--- src/rtl/fp_norm_round_pkg.sv ---
// Shared constants and types for the floating-point normalise/round pipeline.
// Raw mantissa layout (LSB first): sticky, round, guard, fraction, hidden, carry.
package fp_norm_round_pkg;

  localparam int FP_WIDTH     = 32;
  localparam int FP_EXP_BITS  = 8;
  localparam int FP_MANT_BITS = 23;
  localparam int FP_BIAS      = (1 << (FP_EXP_BITS - 1)) - 1;

  // Field positions inside the raw mantissa; carry/hidden are offsets above MANT_BITS.
  localparam int RAW_CARRY_OFS  = 4;
  localparam int RAW_HIDDEN_OFS = 3;
  localparam int RAW_FRAC_LSB   = 3;
  localparam int RAW_GUARD      = 2;
  localparam int RAW_ROUND      = 1;
  localparam int RAW_STICKY     = 0;

  typedef struct packed {
    logic                    sign;
    logic [FP_EXP_BITS-1:0]  exp;
    logic [FP_MANT_BITS-1:0] frac;
  } fp_word_t;

endpackage

--- src/rtl/fp_lzc.sv ---
// Leading-zero counter: number of zeros above the most significant set bit.
// An all-zero input returns WIDTH.
module fp_lzc #(
  parameter int WIDTH = 8,
  localparam int CW = $clog2(WIDTH + 1)
) (
  input  logic [WIDTH-1:0] i_data,
  output logic [CW-1:0]    o_count
);

  // Scanning upward lets the highest set bit be the last (winning) assignment.
  always_comb begin
    o_count = CW'(WIDTH);
    for (int i = 0; i < WIDTH; i++) begin
      if (i_data[i]) o_count = CW'(WIDTH - 1 - i);
    end
  end

endmodule

--- src/rtl/fp_norm_round.sv ---
// Two-stage normalise (S1) and round-to-nearest-even/pack (S2) pipeline for
// raw adder results. Handshake: a beat moves when valid and ready are both high.
module fp_norm_round
  import fp_norm_round_pkg::*;
#(
  parameter int WIDTH     = FP_WIDTH,
  parameter int EXP_BITS  = FP_EXP_BITS,
  parameter int MANT_BITS = FP_MANT_BITS
) (
  input  logic                 clk,
  input  logic                 rst_n,
  input  logic                 in_valid,
  output logic                 in_ready,
  input  logic                 in_sign,
  input  logic [EXP_BITS-1:0]  in_exp,
  input  logic [MANT_BITS+4:0] in_mant,
  input  logic                 in_special,
  input  logic [WIDTH-1:0]     in_special_val,
  output logic                 out_valid,
  input  logic                 out_ready,
  output logic [WIDTH-1:0]     result,
  output logic [2:0]           flags
);

  localparam int EXPW  = EXP_BITS + 2;
  localparam int NRMW  = MANT_BITS + 4;
  localparam int LZW   = MANT_BITS + 2;
  localparam int LZCW  = $clog2(LZW + 1);
  localparam int C_IDX = MANT_BITS + RAW_CARRY_OFS;
  localparam int H_IDX = MANT_BITS + RAW_HIDDEN_OFS;

  localparam logic signed [EXPW-1:0] E_ZERO = '0;
  localparam logic signed [EXPW-1:0] E_ONE  = EXPW'(1);
  localparam logic signed [EXPW-1:0] E_MAX  = EXPW'((1 << EXP_BITS) - 1);

  // Pipeline control
  logic w_s1_load;
  logic w_s2_load;

  // Stage 1 registers
  logic                   r_s1_valid;
  logic                   r_s1_special;
  logic [WIDTH-1:0]       r_s1_sval;
  logic                   r_s1_sign;
  logic                   r_s1_zero;
  logic signed [EXPW-1:0] r_s1_exp;
  logic [NRMW-1:0]        r_s1_mant;

  // Stage 2 registers
  logic             r_s2_valid;
  logic [WIDTH-1:0] r_result;
  logic [2:0]       r_flags;

  assign w_s2_load = !r_s2_valid || out_ready;
  assign w_s1_load = !r_s1_valid || w_s2_load;
  assign in_ready  = rst_n && w_s1_load;
  assign out_valid = r_s2_valid;
  assign result    = r_result;
  assign flags     = r_flags;

  // ---------------- S1: normalise ----------------
  logic [LZCW-1:0]        w_lz;
  logic signed [EXPW-1:0] w_exp_in;
  logic signed [EXPW-1:0] w_limit;
  logic signed [EXPW-1:0] w_lz_ext;
  logic signed [EXPW-1:0] w_shift;
  logic signed [EXPW-1:0] w_s1_exp;
  logic [NRMW-1:0]        w_s1_mant;
  logic                   w_mant_zero;

  fp_lzc #(.WIDTH(LZW)) u_lzc (
    .i_data  (in_mant[H_IDX:RAW_GUARD]),
    .o_count (w_lz)
  );

  always_comb begin
    w_exp_in    = {2'b00, in_exp};
    w_limit     = (w_exp_in > E_ZERO) ? w_exp_in - E_ONE : E_ZERO;
    w_lz_ext    = EXPW'(w_lz);
    w_shift     = (w_lz_ext > w_limit) ? w_limit : w_lz_ext;
    w_mant_zero = (in_mant == '0);
    if (in_mant[C_IDX]) begin
      w_s1_mant = {in_mant[C_IDX:RAW_GUARD], in_mant[RAW_ROUND] | in_mant[RAW_STICKY]};
      w_s1_exp  = w_exp_in + E_ONE;
    end else begin
      w_s1_mant = in_mant[NRMW-1:0] << w_shift;
      w_s1_exp  = w_exp_in - w_shift;
    end
    // A shift limited by the exponent leaves the hidden bit clear: subnormal.
    if (!w_s1_mant[NRMW-1]) w_s1_exp = E_ZERO;
  end

  always_ff @(posedge clk) begin
    if (!rst_n) begin
      r_s1_valid   <= 1'b0;
      r_s1_special <= 1'b0;
      r_s1_sval    <= '0;
      r_s1_sign    <= 1'b0;
      r_s1_zero    <= 1'b0;
      r_s1_exp     <= '0;
      r_s1_mant    <= '0;
    end else if (w_s1_load) begin
      r_s1_valid <= in_valid;
      if (in_valid) begin
        r_s1_special <= in_special;
        r_s1_sval    <= in_special_val;
        r_s1_sign    <= in_sign;
        r_s1_zero    <= w_mant_zero;
        r_s1_exp     <= w_s1_exp;
        r_s1_mant    <= w_s1_mant;
      end
    end
  end

  // ---------------- S2: round and pack ----------------
  logic                   w_hidden;
  logic                   w_lsb;
  logic                   w_g;
  logic                   w_r;
  logic                   w_s;
  logic                   w_inexact;
  logic                   w_inc;
  logic [MANT_BITS+1:0]   w_sig;
  logic signed [EXPW-1:0] w_exp_fin;
  logic [MANT_BITS-1:0]   w_frac;
  logic                   w_ovf;
  logic [WIDTH-1:0]       w_result;
  logic [2:0]             w_flags;

  always_comb begin
    w_hidden  = r_s1_mant[NRMW-1];
    w_lsb     = r_s1_mant[RAW_FRAC_LSB];
    w_g       = r_s1_mant[RAW_GUARD];
    w_r       = r_s1_mant[RAW_ROUND];
    w_s       = r_s1_mant[RAW_STICKY];
    w_inexact = w_g | w_r | w_s;
    w_inc     = w_g & (w_r | w_s | w_lsb);
    w_sig     = {1'b0, r_s1_mant[NRMW-1:RAW_FRAC_LSB]} + {{(MANT_BITS+1){1'b0}}, w_inc};
    // Carry out of the hidden bit bumps the exponent; a subnormal that rounds
    // up into the hidden position becomes the smallest normal.
    w_exp_fin = r_s1_exp
              + {{(EXPW-1){1'b0}}, w_sig[MANT_BITS+1]}
              + {{(EXPW-1){1'b0}}, !w_hidden & w_sig[MANT_BITS]};
    w_frac    = w_sig[MANT_BITS+1] ? '0 : w_sig[MANT_BITS-1:0];
    w_ovf     = (w_exp_fin >= E_MAX);

    w_result = '0;
    w_flags  = 3'b000;
    if (r_s1_special) begin
      w_result = r_s1_sval;
    end else if (r_s1_zero) begin
      w_result = '0;
    end else if (w_ovf) begin
      w_result = {r_s1_sign, {EXP_BITS{1'b1}}, {MANT_BITS{1'b0}}};
      w_flags  = 3'b101;
    end else begin
      w_result = {r_s1_sign, w_exp_fin[EXP_BITS-1:0], w_frac};
      w_flags  = {1'b0, (w_exp_fin == E_ZERO) & w_inexact, w_inexact};
    end
  end

  always_ff @(posedge clk) begin
    if (!rst_n) begin
      r_s2_valid <= 1'b0;
      r_result   <= '0;
      r_flags    <= 3'b000;
    end else if (w_s2_load) begin
      r_s2_valid <= r_s1_valid;
      if (r_s1_valid) begin
        r_result <= w_result;
        r_flags  <= w_flags;
      end
    end
  end

endmodule

--- config.mk ---
export PLATFORM = asap7
export DESIGN_NAME = fp_norm_round
export DESIGN_NICKNAME = d
export VERILOG_FILES = /design/src/rtl/fp_norm_round_pkg.sv /design/src/rtl/fp_lzc.sv /design/src/rtl/fp_norm_round.sv
export SDC_FILE = /design/constraint.sdc
export NUM_CORES = 1
export LEC_CHECK = 0
export BUFFER_PORTS_ARGS = -buffer_cell BUFx2_ASAP7_75t_R
export CAP_MARGIN = 10
export CORE_ASPECT_RATIO = 0.5
export CORE_MARGIN = 3
export CORE_UTILIZATION = 40
export CORNER = BC
export CTS_BUF_LIST = BUFx4_ASAP7_75t_R BUFx8_ASAP7_75t_R
export DETAILED_ROUTE_END_ITERATION = 12
export PLACE_DENSITY = 0.61
export SETUP_SLACK_MARGIN = 15.0
export SYNTH_ARGS = -nofsm -noshare
export SYNTH_HDL_FRONTEND = slang
export SYNTH_HIERARCHICAL = 1
export SYNTH_MINIMUM_KEEP_SIZE = 0
export SYNTH_SLANG_ARGS = --single-unit
--- constraint.sdc ---
# times in ps, capacitances in fF
create_clock -name clk -period 730 [get_ports clk]
set_clock_uncertainty 5 [all_clocks]
set_input_delay 0 -clock clk [delete_from_list [all_inputs] [get_ports clk]]
set_output_delay 0 -clock clk [all_outputs]
set_load 1 [all_outputs]
==> flow_metrics.py, run 1 <==
metrics = {
    "floorplan": {
        "core_sq_um": 292,
        "die-area_sq_um": 560,
        "design.portCount": 111,
        "die_w_um": 30.6,
        "initial_util_pct": 41.5,
        "floorplan.rows": 44,
        "die_h_um": 18.3,
    },
    "logic_synthesis": {
        "yosysTopAreaCellShare_pct": 26.0,
        "synthArstFlopShare_pct": 0,
        "fraction_of_the_mapped_netlist_area_in_compound_gates_pct": 36.3,
        "yosys-top-cells-area": "DFFHQNx1_ASAP7_75t_R, OA211x2_ASAP7_75t_R, OA21x2_ASAP7_75t_R, AO21x1_ASAP7_75t_R, AND3x1_ASAP7_75t_R",
        "seq_area_frac_synth_pct": 26.0,
        "synth_top_cell_by_area": "DFFHQNx1_ASAP7_75t_R",
        "synth_simple_gate_area_share_pct": 25.4,
        "ys_ff_latch": 108,
        "adder_cell_fraction_of_synth_area_pct": 0.445,
        "mappedNetlistArea_sq_um": 121,
        "yosys.area_share.xor_xnor_pct": 2.26,
        "synth.net_count": 1118,
        "yosysWarnings": 33,
        "largest_family_of_logic_cells_by_synthesized_area": "compound AO/OA/AOI/OAI gates",
        "ys_types": 52,
        "netlist_instances": 1042,
        "dominantRegCellSynth": "DFFHQNx1_ASAP7_75t_R",
        "synthesis.area_per_instance_sq_um": 0.116,
    },
    "route": {
        "wl_m3_mm": 1.54,
        "detail_route.drc_violations": 0,
        "drt_wl_total_mm": 3.44,
        "wl_m2_mm": 1.39,
        "post_drt_wl_per_cell_um": 2.64,
        "drt_iter0_drc": 371,
        "antenna_left": 0,
        "num_vias": 10892,
        "drt-pass1-iter-count": 4,
        "routed.top_layer": "M5",
        "m4_wirelength_um": 328,
        "drt-vias-per-instance": 8.33,
    },
    "power": {
        "power_per_cell_area_nw_per_um2": 4460,
        "total_leakage_power_nw": 88.2,
        "worst_ir_drop_vdd_uv": 1990,
    },
    "clock_network": {
        "worstSkewPairLatency_ps": 45,
        "cts.repair_timing.setup_buffer_count": 0,
        "cts-root-buf": "BUFx8_ASAP7_75t_R",
        "htree_levels": 3,
        "cts.sinks": 108,
        "clock_tree_from_tritoncts": "done",
        "clk_pin_slew_worst_setup_hold_paths_ps": 15,
        "clock_path_buffers": 2,
        "cts_made_buffers": 9,
    },
    "cells_and_area": {
        "finish.utilization_pct": 47.1,
        "most_common_cell_after_layout_fill_and_taps_aside": "BUFx2_ASAP7_75t_R",
        "drive_gt1_share_pct": 48.1,
        "finalNetCount": 1290,
        "most-common-layout-cells": "BUFx2_ASAP7_75t_R, INVx1_ASAP7_75t_R, OA211x2_ASAP7_75t_R, DFFHQNx1_ASAP7_75t_R, OA21x2_ASAP7_75t_R",
        "antenna_cells_inserted": 0,
        "area_growth_pct": 13.6,
    },
    "sta": {
        "worst_pin_slew_ps": 151,
        "finalWorstPathRequiredPeriod_ps": 625,
        "final_tns_setup_ps": 0,
        "fmax_ghz": 1.60,
        "rsz_0062_raised_after_global_routing": "no",
        "period_share_pct": 85.6,
        "hold_viol_final": 0,
        "max-slew-margin-rel_pct": 52.9,
        "setup_violations": 0,
        "slew_violations": 0,
    },
    "place": {
        "globalplace.congestion": 0.588,
        "detailedPlacementHpwl_mm": 2.57,
        "port_buffers": 110,
    },
    "grt": {
        "grt_pass1_wl_mm": 5.17,
        "grt_pass1_vias": 9410,
        "grt_start_max_net_pins": 67,
        "globalRouteTotalUtil_pct": 7.02,
        "grt-ovfl-total": 0,
    },
    "worst_setup_path": {
        "worstSetupStartpoint": "r_s1_mant[5]",
        "crit_path_max_fanout": 19,
        "worst_ep_required_time_ps": 766,
        "ff2ff_path_depth": 18,
        "reg2reg_from": "r_s1_mant[5]",
        "critical_path.endpoint_type": "register",
        "crit_path_start_kind": "register",
        "worst-endpoint-arrival_ps": 660,
        "criticalPathCategory": "register to register",
    },
    "worst_hold_path": {
        "hold_path.class": "input port to register",
        "worstHoldStart": "in_special_val[19]",
        "timing.hold.worst_path_depth": 4,
    },
    "run": {
        "timing.max_cap.violations": 0,
    },
    "status": {
        "run_status": "complete, no violations",
    },
}
==> stage by stage <==
step | area [sq um] | power (mW) | std cells | worst slack [ps] | hold WS [ps]
6_report | 138 | 0.614 | 1307 | 105 | 1.57
5_1_grt | 138 | 0.631 | 1307 | 89.4 | 0.147
4_1_cts | 137 | 0.614 | 1305 | 110 | 0.0362
3_5_place_dp | 126 | 0.454 | 1167 | 105 | 17.6
3_3_place_gp | 126 | 0.453 | 1167 | 113 | 17.5
2_1_floorplan | 121 | 0.419 | 1042 | 144 | 6.08
==> what timing repair did <==
| item | 4_1_cts | 5_1_grt |
|---|---|---|
| hold buffers | 122 | 2 |
| endpoints found under the hold margin | 61 | 2 |
| resized for setup | 0 | 0 |
==> final cells by class <==
cell class,count,area (sq um)
Inverter,123,5.44
Clock inverter,7,1.12
Timing Repair Buffer,236,17.2
Fill cell,1507,154
Sequential cell,108,31.5
Tap cell,88,2.57
Multi-Input combinational cell,736,78.2
Clock buffer,9,1.57
==> sequential cells by signal, indices dropped and copies added, names as in the netlist <==
| name | count |
|---|---|
| r_s1_sval | 32 |
| result | 32 |
| r_s1_mant | 27 |
| r_s1_exp | 9 |
| flags | 3 |
| out_valid | 1 |
| r_s1_sign | 1 |
| r_s1_special | 1 |
| r_s1_valid | 1 |
| r_s1_zero | 1 |
==> power breakdown <==
part	switching, mW	internal [mW]	total, mW
Combinational	0.0955	0.109	0.205
Sequential	0.0156	0.243	0.259
Clock	0.0866	0.0637	0.150
==> kinds of logic after synthesis <==
| group | count (synthesis) |
|---|---|
| buffers and inverters | 198 |
| AND/OR/NAND/NOR | 335 |
| AO/OA/AOI/OAI | 381 |
| flip-flops | 108 |
| adder cells (fa/ha/maj) | 3 |
| XOR/XNOR | 17 |
==> synth_stat cells, types with 6 or more instances <==
cell type / number
DFFHQNx1_ASAP7_75t_R: 108
AOI21x1_ASAP7_75t_R: 12
AND3x1_ASAP7_75t_R: 63
OR3x1_ASAP7_75t_R: 63
BUFx2_ASAP7_75t_R: 60
OA22x2_ASAP7_75t_R: 6
OR3x2_ASAP7_75t_R: 6
AO221x1_ASAP7_75t_R: 24
AND2x2_ASAP7_75t_R: 36
OR2x2_ASAP7_75t_R: 36
AND4x1_ASAP7_75t_R: 9
OR5x1_ASAP7_75t_R: 13
OAI21x1_ASAP7_75t_R: 12
NOR2x1_ASAP7_75t_R: 23
OR4x1_ASAP7_75t_R: 13
AO21x1_ASAP7_75t_R: 66
AO32x1_ASAP7_75t_R: 28
INVx1_ASAP7_75t_R: 120
BUFx3_ASAP7_75t_R: 6
BUFx6f_ASAP7_75t_R: 6
OA211x2_ASAP7_75t_R: 111
OA21x2_ASAP7_75t_R: 88
XNOR2x2_ASAP7_75t_R: 12
NAND2x1_ASAP7_75t_R: 57
OAI22x1_ASAP7_75t_R: 6
==> layer usage <==
| metal | global-route usage, % | vias up |
|---|---|---|
| M3 | 13.0 | 692 |
| M1 | - | 4151 |
| M2 | 17.1 | 5917 |
| M7 | 0 | - |
| M4 | 1.51 | 132 |
| M6 | 0 | 0 |
| M5 | 2.42 | 0 |
==> worst max-delay path, stage by stage, from the launching register on <==
cell and delay (ps):
DFFHQNx1_ASAP7_75t_R 46, OR5x1_ASAP7_75t_R 46, OR4x1_ASAP7_75t_R 40, OR5x1_ASAP7_75t_R 44, OR3x1_ASAP7_75t_R 29, OR2x2_ASAP7_75t_R 23, OR3x1_ASAP7_75t_R 31, OR3x1_ASAP7_75t_R 32
OR3x1_ASAP7_75t_R 36, OR5x1_ASAP7_75t_R 42, FAx1_ASAP7_75t_R 26, XOR2x2_ASAP7_75t_R 26, OR4x1_ASAP7_75t_R 27, AND2x2_ASAP7_75t_R 15, OR5x1_ASAP7_75t_R 33, AOI22x1_ASAP7_75t_R 16
NOR2x1_ASAP7_75t_R 39, AO221x1_ASAP7_75t_R 33, OA211x2_ASAP7_75t_R 26
==> final timing paths <==
| kind | endpoint | slack (ps) |
|---|---|---|
| worst min-delay path | r_s1_sval[19] | 2 |
| worst min register to register | result[25] | 47 |
| worst max-delay path | result[20] | 105 |
| worst max register to register | result[20] | 105 |
Power figures use the tool's default switching activity.
==> run 2, diff against run 1 <==
Settings changed: HOLD_SLACK_MARGIN set to 3.0.
==> flow_metrics.py, run 2 (synthesis gave the netlist of run 1 again) <==
metrics = {
    "grt": {
        "globalRouteTotalUtil_pct": 7.04,
        "grt_start_max_net_pins": 67,
        "grt_pass1_wl_mm": 5.19,
        "grt_pass1_vias": 9477,
        "grt-ovfl-total": 0,
    },
    "cells_and_area": {
        "most_common_cell_after_layout_fill_and_taps_aside": "BUFx2_ASAP7_75t_R",
        "antenna_cells_inserted": 0,
        "finish.utilization_pct": 47.4,
        "area_growth_pct": 14.2,
        "layout.filler_cells": 1520,
        "instances_no_fill": 1317,
        "finalNetCount": 1300,
        "drive_gt1_share_pct": 48.5,
        "most-common-layout-cells": "BUFx2_ASAP7_75t_R, INVx1_ASAP7_75t_R, OA211x2_ASAP7_75t_R, DFFHQNx1_ASAP7_75t_R, OA21x2_ASAP7_75t_R",
    },
    "power": {
        "seq_power_share_pct": 42.0,
        "power_per_cell_area_nw_per_um2": 4450,
        "clock_network_fraction_of_design_power_pct": 24.5,
        "worst_ir_drop_vdd_uv": 2000,
        "power.switching_mw": 0.199,
        "combPwrFrac_pct": 33.4,
        "power_switching_share_pct": 32.2,
        "finalPower_mw": 0.616,
        "power_report.internal_total_mw": 0.417,
        "total_leakage_power_nw": 88.6,
    },
    "sta": {
        "fmax_ghz": 1.60,
        "worst_pin_slew_ps": 141,
        "setup_violations": 0,
        "max-slew-margin-rel_pct": 55.9,
        "final_tns_setup_ps": 0,
        "rsz_0062_raised_after_global_routing": "no",
        "slew_violations": 0,
        "hold_viol_final": 0,
        "finalWorstPathRequiredPeriod_ps": 624,
        "worst_slack_ps": 106,
        "period_share_pct": 85.5,
    },
    "floorplan": {
        "core_sq_um": 292,
        "floorplan.rows": 44,
        "die_h_um": 18.3,
        "die_w_um": 30.6,
        "die-area_sq_um": 560,
        "design.portCount": 111,
        "initial_util_pct": 41.5,
    },
    "clock_network": {
        "hold_buffers": 134,
        "htree_levels": 3,
        "worstSkewPairLatency_ps": 45,
        "cts_made_buffers": 9,
        "clk_pin_slew_worst_setup_hold_paths_ps": 17,
        "cts_resized": 0,
        "clock_tree_from_tritoncts": "done",
        "cts.repair_timing.setup_buffer_count": 0,
        "clock_path_buffers": 2,
        "cts-root-buf": "BUFx8_ASAP7_75t_R",
        "cts.sinks": 108,
    },
    "route": {
        "drt-pass1-iter-count": 4,
        "drt_wl_total_mm": 3.45,
        "num_vias": 10878,
        "detail_route.drc_violations": 0,
        "post_drt_wl_per_cell_um": 2.62,
        "drt_iter0_drc": 416,
        "drt-vias-per-instance": 8.26,
        "antenna_left": 0,
    },
    "worst_hold_path": {
        "min_delay_worst_endpoint": "r_s1_exp[6]",
        "timing.hold.worst_path_depth": 4,
        "hold_path.class": "input port to register",
        "worstHoldStart": "in_exp[6]",
    },
    "worst_setup_path": {
        "ff2ff_setup_slack_ps": 106,
        "max_stage_delay_ps": 46,
        "worst-endpoint-arrival_ps": 659,
        "critical_path.endpoint_type": "register",
        "criticalPathCategory": "register to register",
        "crit_path_start_kind": "register",
        "crit_path_max_fanout": 19,
        "cp_slowest_cell": "OR5x1_ASAP7_75t_R",
        "ff2ff_path_depth": 18,
        "crit_reg_reg_endpoint": "result[16]",
        "worst_ep_required_time_ps": 766,
        "reg2reg_from": "r_s1_mant[5]",
        "cp_cell_sequence": "OR5x1 > OR4x1 > OR5x1 > OR3x1 > OR2x2 > OR3x1 > OR3x1 > OR3x1 > OR5x1 > FAx1 > XOR2x2 > OR4x1 > AND2x2 > OR5x1 > AOI22x1 > NOR2x1 > AO221x1 > OA211x2",
    },
    "place": {
        "place_ws_ps": 105,
        "globalplace.congestion": 0.588,
        "detailedPlacementHpwl_mm": 2.57,
        "port_buffers": 110,
        "place_inst": 1167,
    },
    "status": {
        "run_status": "complete, no violations",
    },
    "run": {
        "timing.max_cap.violations": 0,
    },
}
## run 2: worst max path at each step
stage / to / slack, ps / start / depth (start not counted)
global placement: result[16] / 113 / r_s1_mant[5] / 18
finish: result[16] / 106 / r_s1_mant[5] / 18
global route: result[16] / 89 / r_s1_mant[5] / 18
detailed placement: result[20] / 105 / r_s1_mant[5] / 18
CTS: result[20] / 110 / r_s1_mant[5] / 18
floorplan: result[17] / 144 / r_s1_mant[5] / 19
## run 2: routing by layer
metal	global-route usage, %	wire length [um]
M7	0	0
M6	0	0
M5	2.40	184
M4	1.48	328
M3	13.1	1540
M2	17.2	1390
## run 2: final cells by class
| type | instances | area [sq um] | area share [%] |
|---|---|---|---|
| clock buffers | 9 | 1.57 | 1.14 |
| clock inverters | 7 | 1.12 | 0.811 |
| inverters | 123 | 5.44 | 3.93 |
| multi-input cells | 736 | 78.2 | 56.5 |
| flip-flops and latches | 108 | 31.5 | 22.8 |
| well taps | 88 | 2.57 | 1.85 |
| repair buffers | 246 | 18.0 | 13.0 |
## run 2: power by group through the flow
stage	registers [mW]	logic, mW	clock network, mW
3_3_place_gp	0.266	0.187	0
2_1_floorplan	0.263	0.156	0
6_report	0.259	0.206	0.151
4_1_cts	0.259	0.205	0.152
5_1_grt	0.260	0.215	0.158
3_5_place_dp	0.266	0.188	0
## run 2: per-stage QoR
step,cell area (sq um),hold WS [ps]
2_1_floorplan,121,6.08
3_3_place_gp,126,17.5
3_5_place_dp,126,17.6
4_1_cts,138,3.85
5_1_grt,138,4.18
6_report,138,4.73
## run 2: worst max-delay path, delay by kind of cell (launching register included)
kind	cells	cell delay, ps
AOI/OAI and AO/OA	3	75
and+or+nand+nor	13	434
xor gates and xnor gates	1	26
adders and majority gates	1	26
DFF	1	46
==> run 3, diff against run 2 <==
Settings changed: CORE_ASPECT_RATIO 0.5 to 1.1.
==> flow_metrics.py, run 3 (synthesis gave the netlist of run 1 again) <==
metrics = {
    "worst_setup_path": {
        "worst-endpoint-arrival_ps": 666,
        "critical_path.n_buffers_inverters": 0,
        "max_stage_delay_ps": 47,
        "cp_slowest_cell": "DFFHQNx1_ASAP7_75t_R",
        "worstSetupStartpoint": "r_s1_mant[5]",
        "worst_ep_required_time_ps": 775,
        "crit_path_start_kind": "register",
        "critical_path.endpoint_type": "register",
        "cp_cell_sequence": "OR5x1 > OR4x1 > OR5x1 > OR3x1 > OR2x2 > OR3x1 > OR3x1 > OR3x1 > OR5x1 > FAx1 > XOR2x2 > OR4x1 > AND2x2 > OR5x1 > AOI22x1 > NOR2x1 > AO221x1 > OA211x2",
        "reg2reg_from": "r_s1_mant[5]",
        "criticalPathCategory": "register to register",
        "critPathTopFamily": "simple AND/OR/NAND/NOR gates",
        "crit_path_max_fanout": 19,
    },
    "route": {
        "antenna_left": 0,
        "detail_route.drc_violations": 0,
        "num_vias": 10924,
        "drt-vias-per-instance": 7.64,
        "post_drt_wl_per_cell_um": 2.40,
        "drt_wl_total_mm": 3.43,
        "drt_iter0_drc": 267,
        "drt-pass1-iter-count": 4,
    },
    "sta": {
        "worst_pin_slew_ps": 157,
        "final_tns_setup_ps": 0,
        "setup_violations": 0,
        "finalWorstPathRequiredPeriod_ps": 621,
        "fmax_ghz": 1.61,
        "period_share_pct": 85.0,
        "hold_viol_final": 0,
        "worst_slack_ps": 109,
        "max-slew-margin-rel_pct": 50.8,
        "slew_violations": 0,
        "worst_hold_check_slack_ps": 5.61,
        "rsz_0062_raised_after_global_routing": "no",
    },
    "clock_network": {
        "clk_pin_slew_worst_setup_hold_paths_ps": 24,
        "clock_path_buffers": 2,
        "clock_tree_from_tritoncts": "done",
        "cts_made_buffers": 9,
        "htree_levels": 3,
        "cts.repair_timing.setup_buffer_count": 0,
        "cts_resized": 0,
        "cts-root-buf": "BUFx4_ASAP7_75t_R",
        "cts.sinks": 108,
        "hold_buffers": 201,
        "worstSkewPairLatency_ps": 51,
    },
    "floorplan": {
        "initial_util_pct": 41.2,
        "design.portCount": 111,
        "core_sq_um": 294,
        "floorplan.rows": 66,
        "die_w_um": 22.6,
        "die_h_um": 24.3,
        "die-area_sq_um": 548,
    },
    "cells_and_area": {
        "finish.utilization_pct": 48.7,
        "drive_gt1_share_pct": 51.2,
        "finalNetCount": 1369,
        "area_growth_pct": 18.3,
        "most-common-layout-cells": "BUFx2_ASAP7_75t_R, INVx1_ASAP7_75t_R, OA211x2_ASAP7_75t_R, DFFHQNx1_ASAP7_75t_R, OA21x2_ASAP7_75t_R",
        "most_common_cell_after_layout_fill_and_taps_aside": "BUFx2_ASAP7_75t_R",
        "antenna_cells_inserted": 0,
        "final_cell_area_sq_um": 143,
    },
    "place": {
        "detailed_place.area_sq_um": 127,
        "place_ws_ps": 109,
        "globalplace.congestion": 0.578,
        "port_buffers": 110,
        "detailedPlacementHpwl_mm": 2.42,
    },
    "grt": {
        "grt_start_max_net_pins": 83,
        "grt-ovfl-total": 0,
        "grt_pass1_vias": 9717,
        "globalRouteTotalUtil_pct": 7.17,
        "grt_pass1_wl_mm": 5.19,
    },
    "status": {
        "run_status": "complete, no violations",
    },
    "power": {
        "power_report.internal_total_mw": 0.398,
        "power_per_cell_area_nw_per_um2": 4070,
        "power.switching_mw": 0.185,
        "clock_network_fraction_of_design_power_pct": 19.3,
        "power_switching_share_pct": 31.8,
        "total_leakage_power_nw": 90.9,
        "seq_power_share_pct": 44.1,
        "combPwrFrac_pct": 36.6,
        "worst_ir_drop_vdd_uv": 2640,
    },
    "worst_hold_path": {
        "worstHoldStart": "in_mant[19]",
        "hold_path.class": "input port to register",
    },
    "run": {
        "timing.max_cap.violations": 0,
    },
}
[run 3: worst paths after layout]
check / to / slack [ps] / depth (start not counted)
max reg2reg: result[16] / 109 / 18
max: result[16] / 109 / 18
min reg2reg: result[24] / 47 / 2
min: r_s1_mant[18] / 6 / 4
[run 3: final cells by class]
class | count | area [sq um]
clock buffers | 11 | 1.12
clock inverters | 4 | 0.321
fillers | 1598 | 151
inverters | 123 | 5.44
multi-input cells | 736 | 78.2
flip-flops and latches | 108 | 31.5
well taps | 132 | 3.85
repair buffers | 315 | 23.0
[run 3: per-stage QoR]
stage	cells	power, mW
6_report	1429	0.583
5_1_grt	1429	0.602
4_1_cts	1427	0.584
3_5_place_dp	1211	0.453
3_3_place_gp	1211	0.452
2_1_floorplan	1042	0.419
[run 3: power groups by stage]
stage / registers, mW / logic, mW / clock network [mW]
floorplan: 0.263 / 0.156 / 0
global placement: 0.265 / 0.187 / 0
detailed placement: 0.265 / 0.187 / 0
CTS: 0.257 / 0.212 / 0.115
global route: 0.258 / 0.223 / 0.121
finish: 0.257 / 0.214 / 0.113
[run 3: per-layer routing]
layer  wire length, um  vias up  track usage (%)
M1                   -     4309                -
M2                1390     5940             17.2
M3                1540      613             13.3
M4                 377       62             2.24
M5                 120        0             2.10
M6                   0        0                0
M7                   0        -                0
[run 3: tightest hold or removal path: cells and delay by family]
kind	cells	cell delay, ps
compound gates	2	42
buf+inv	2	31
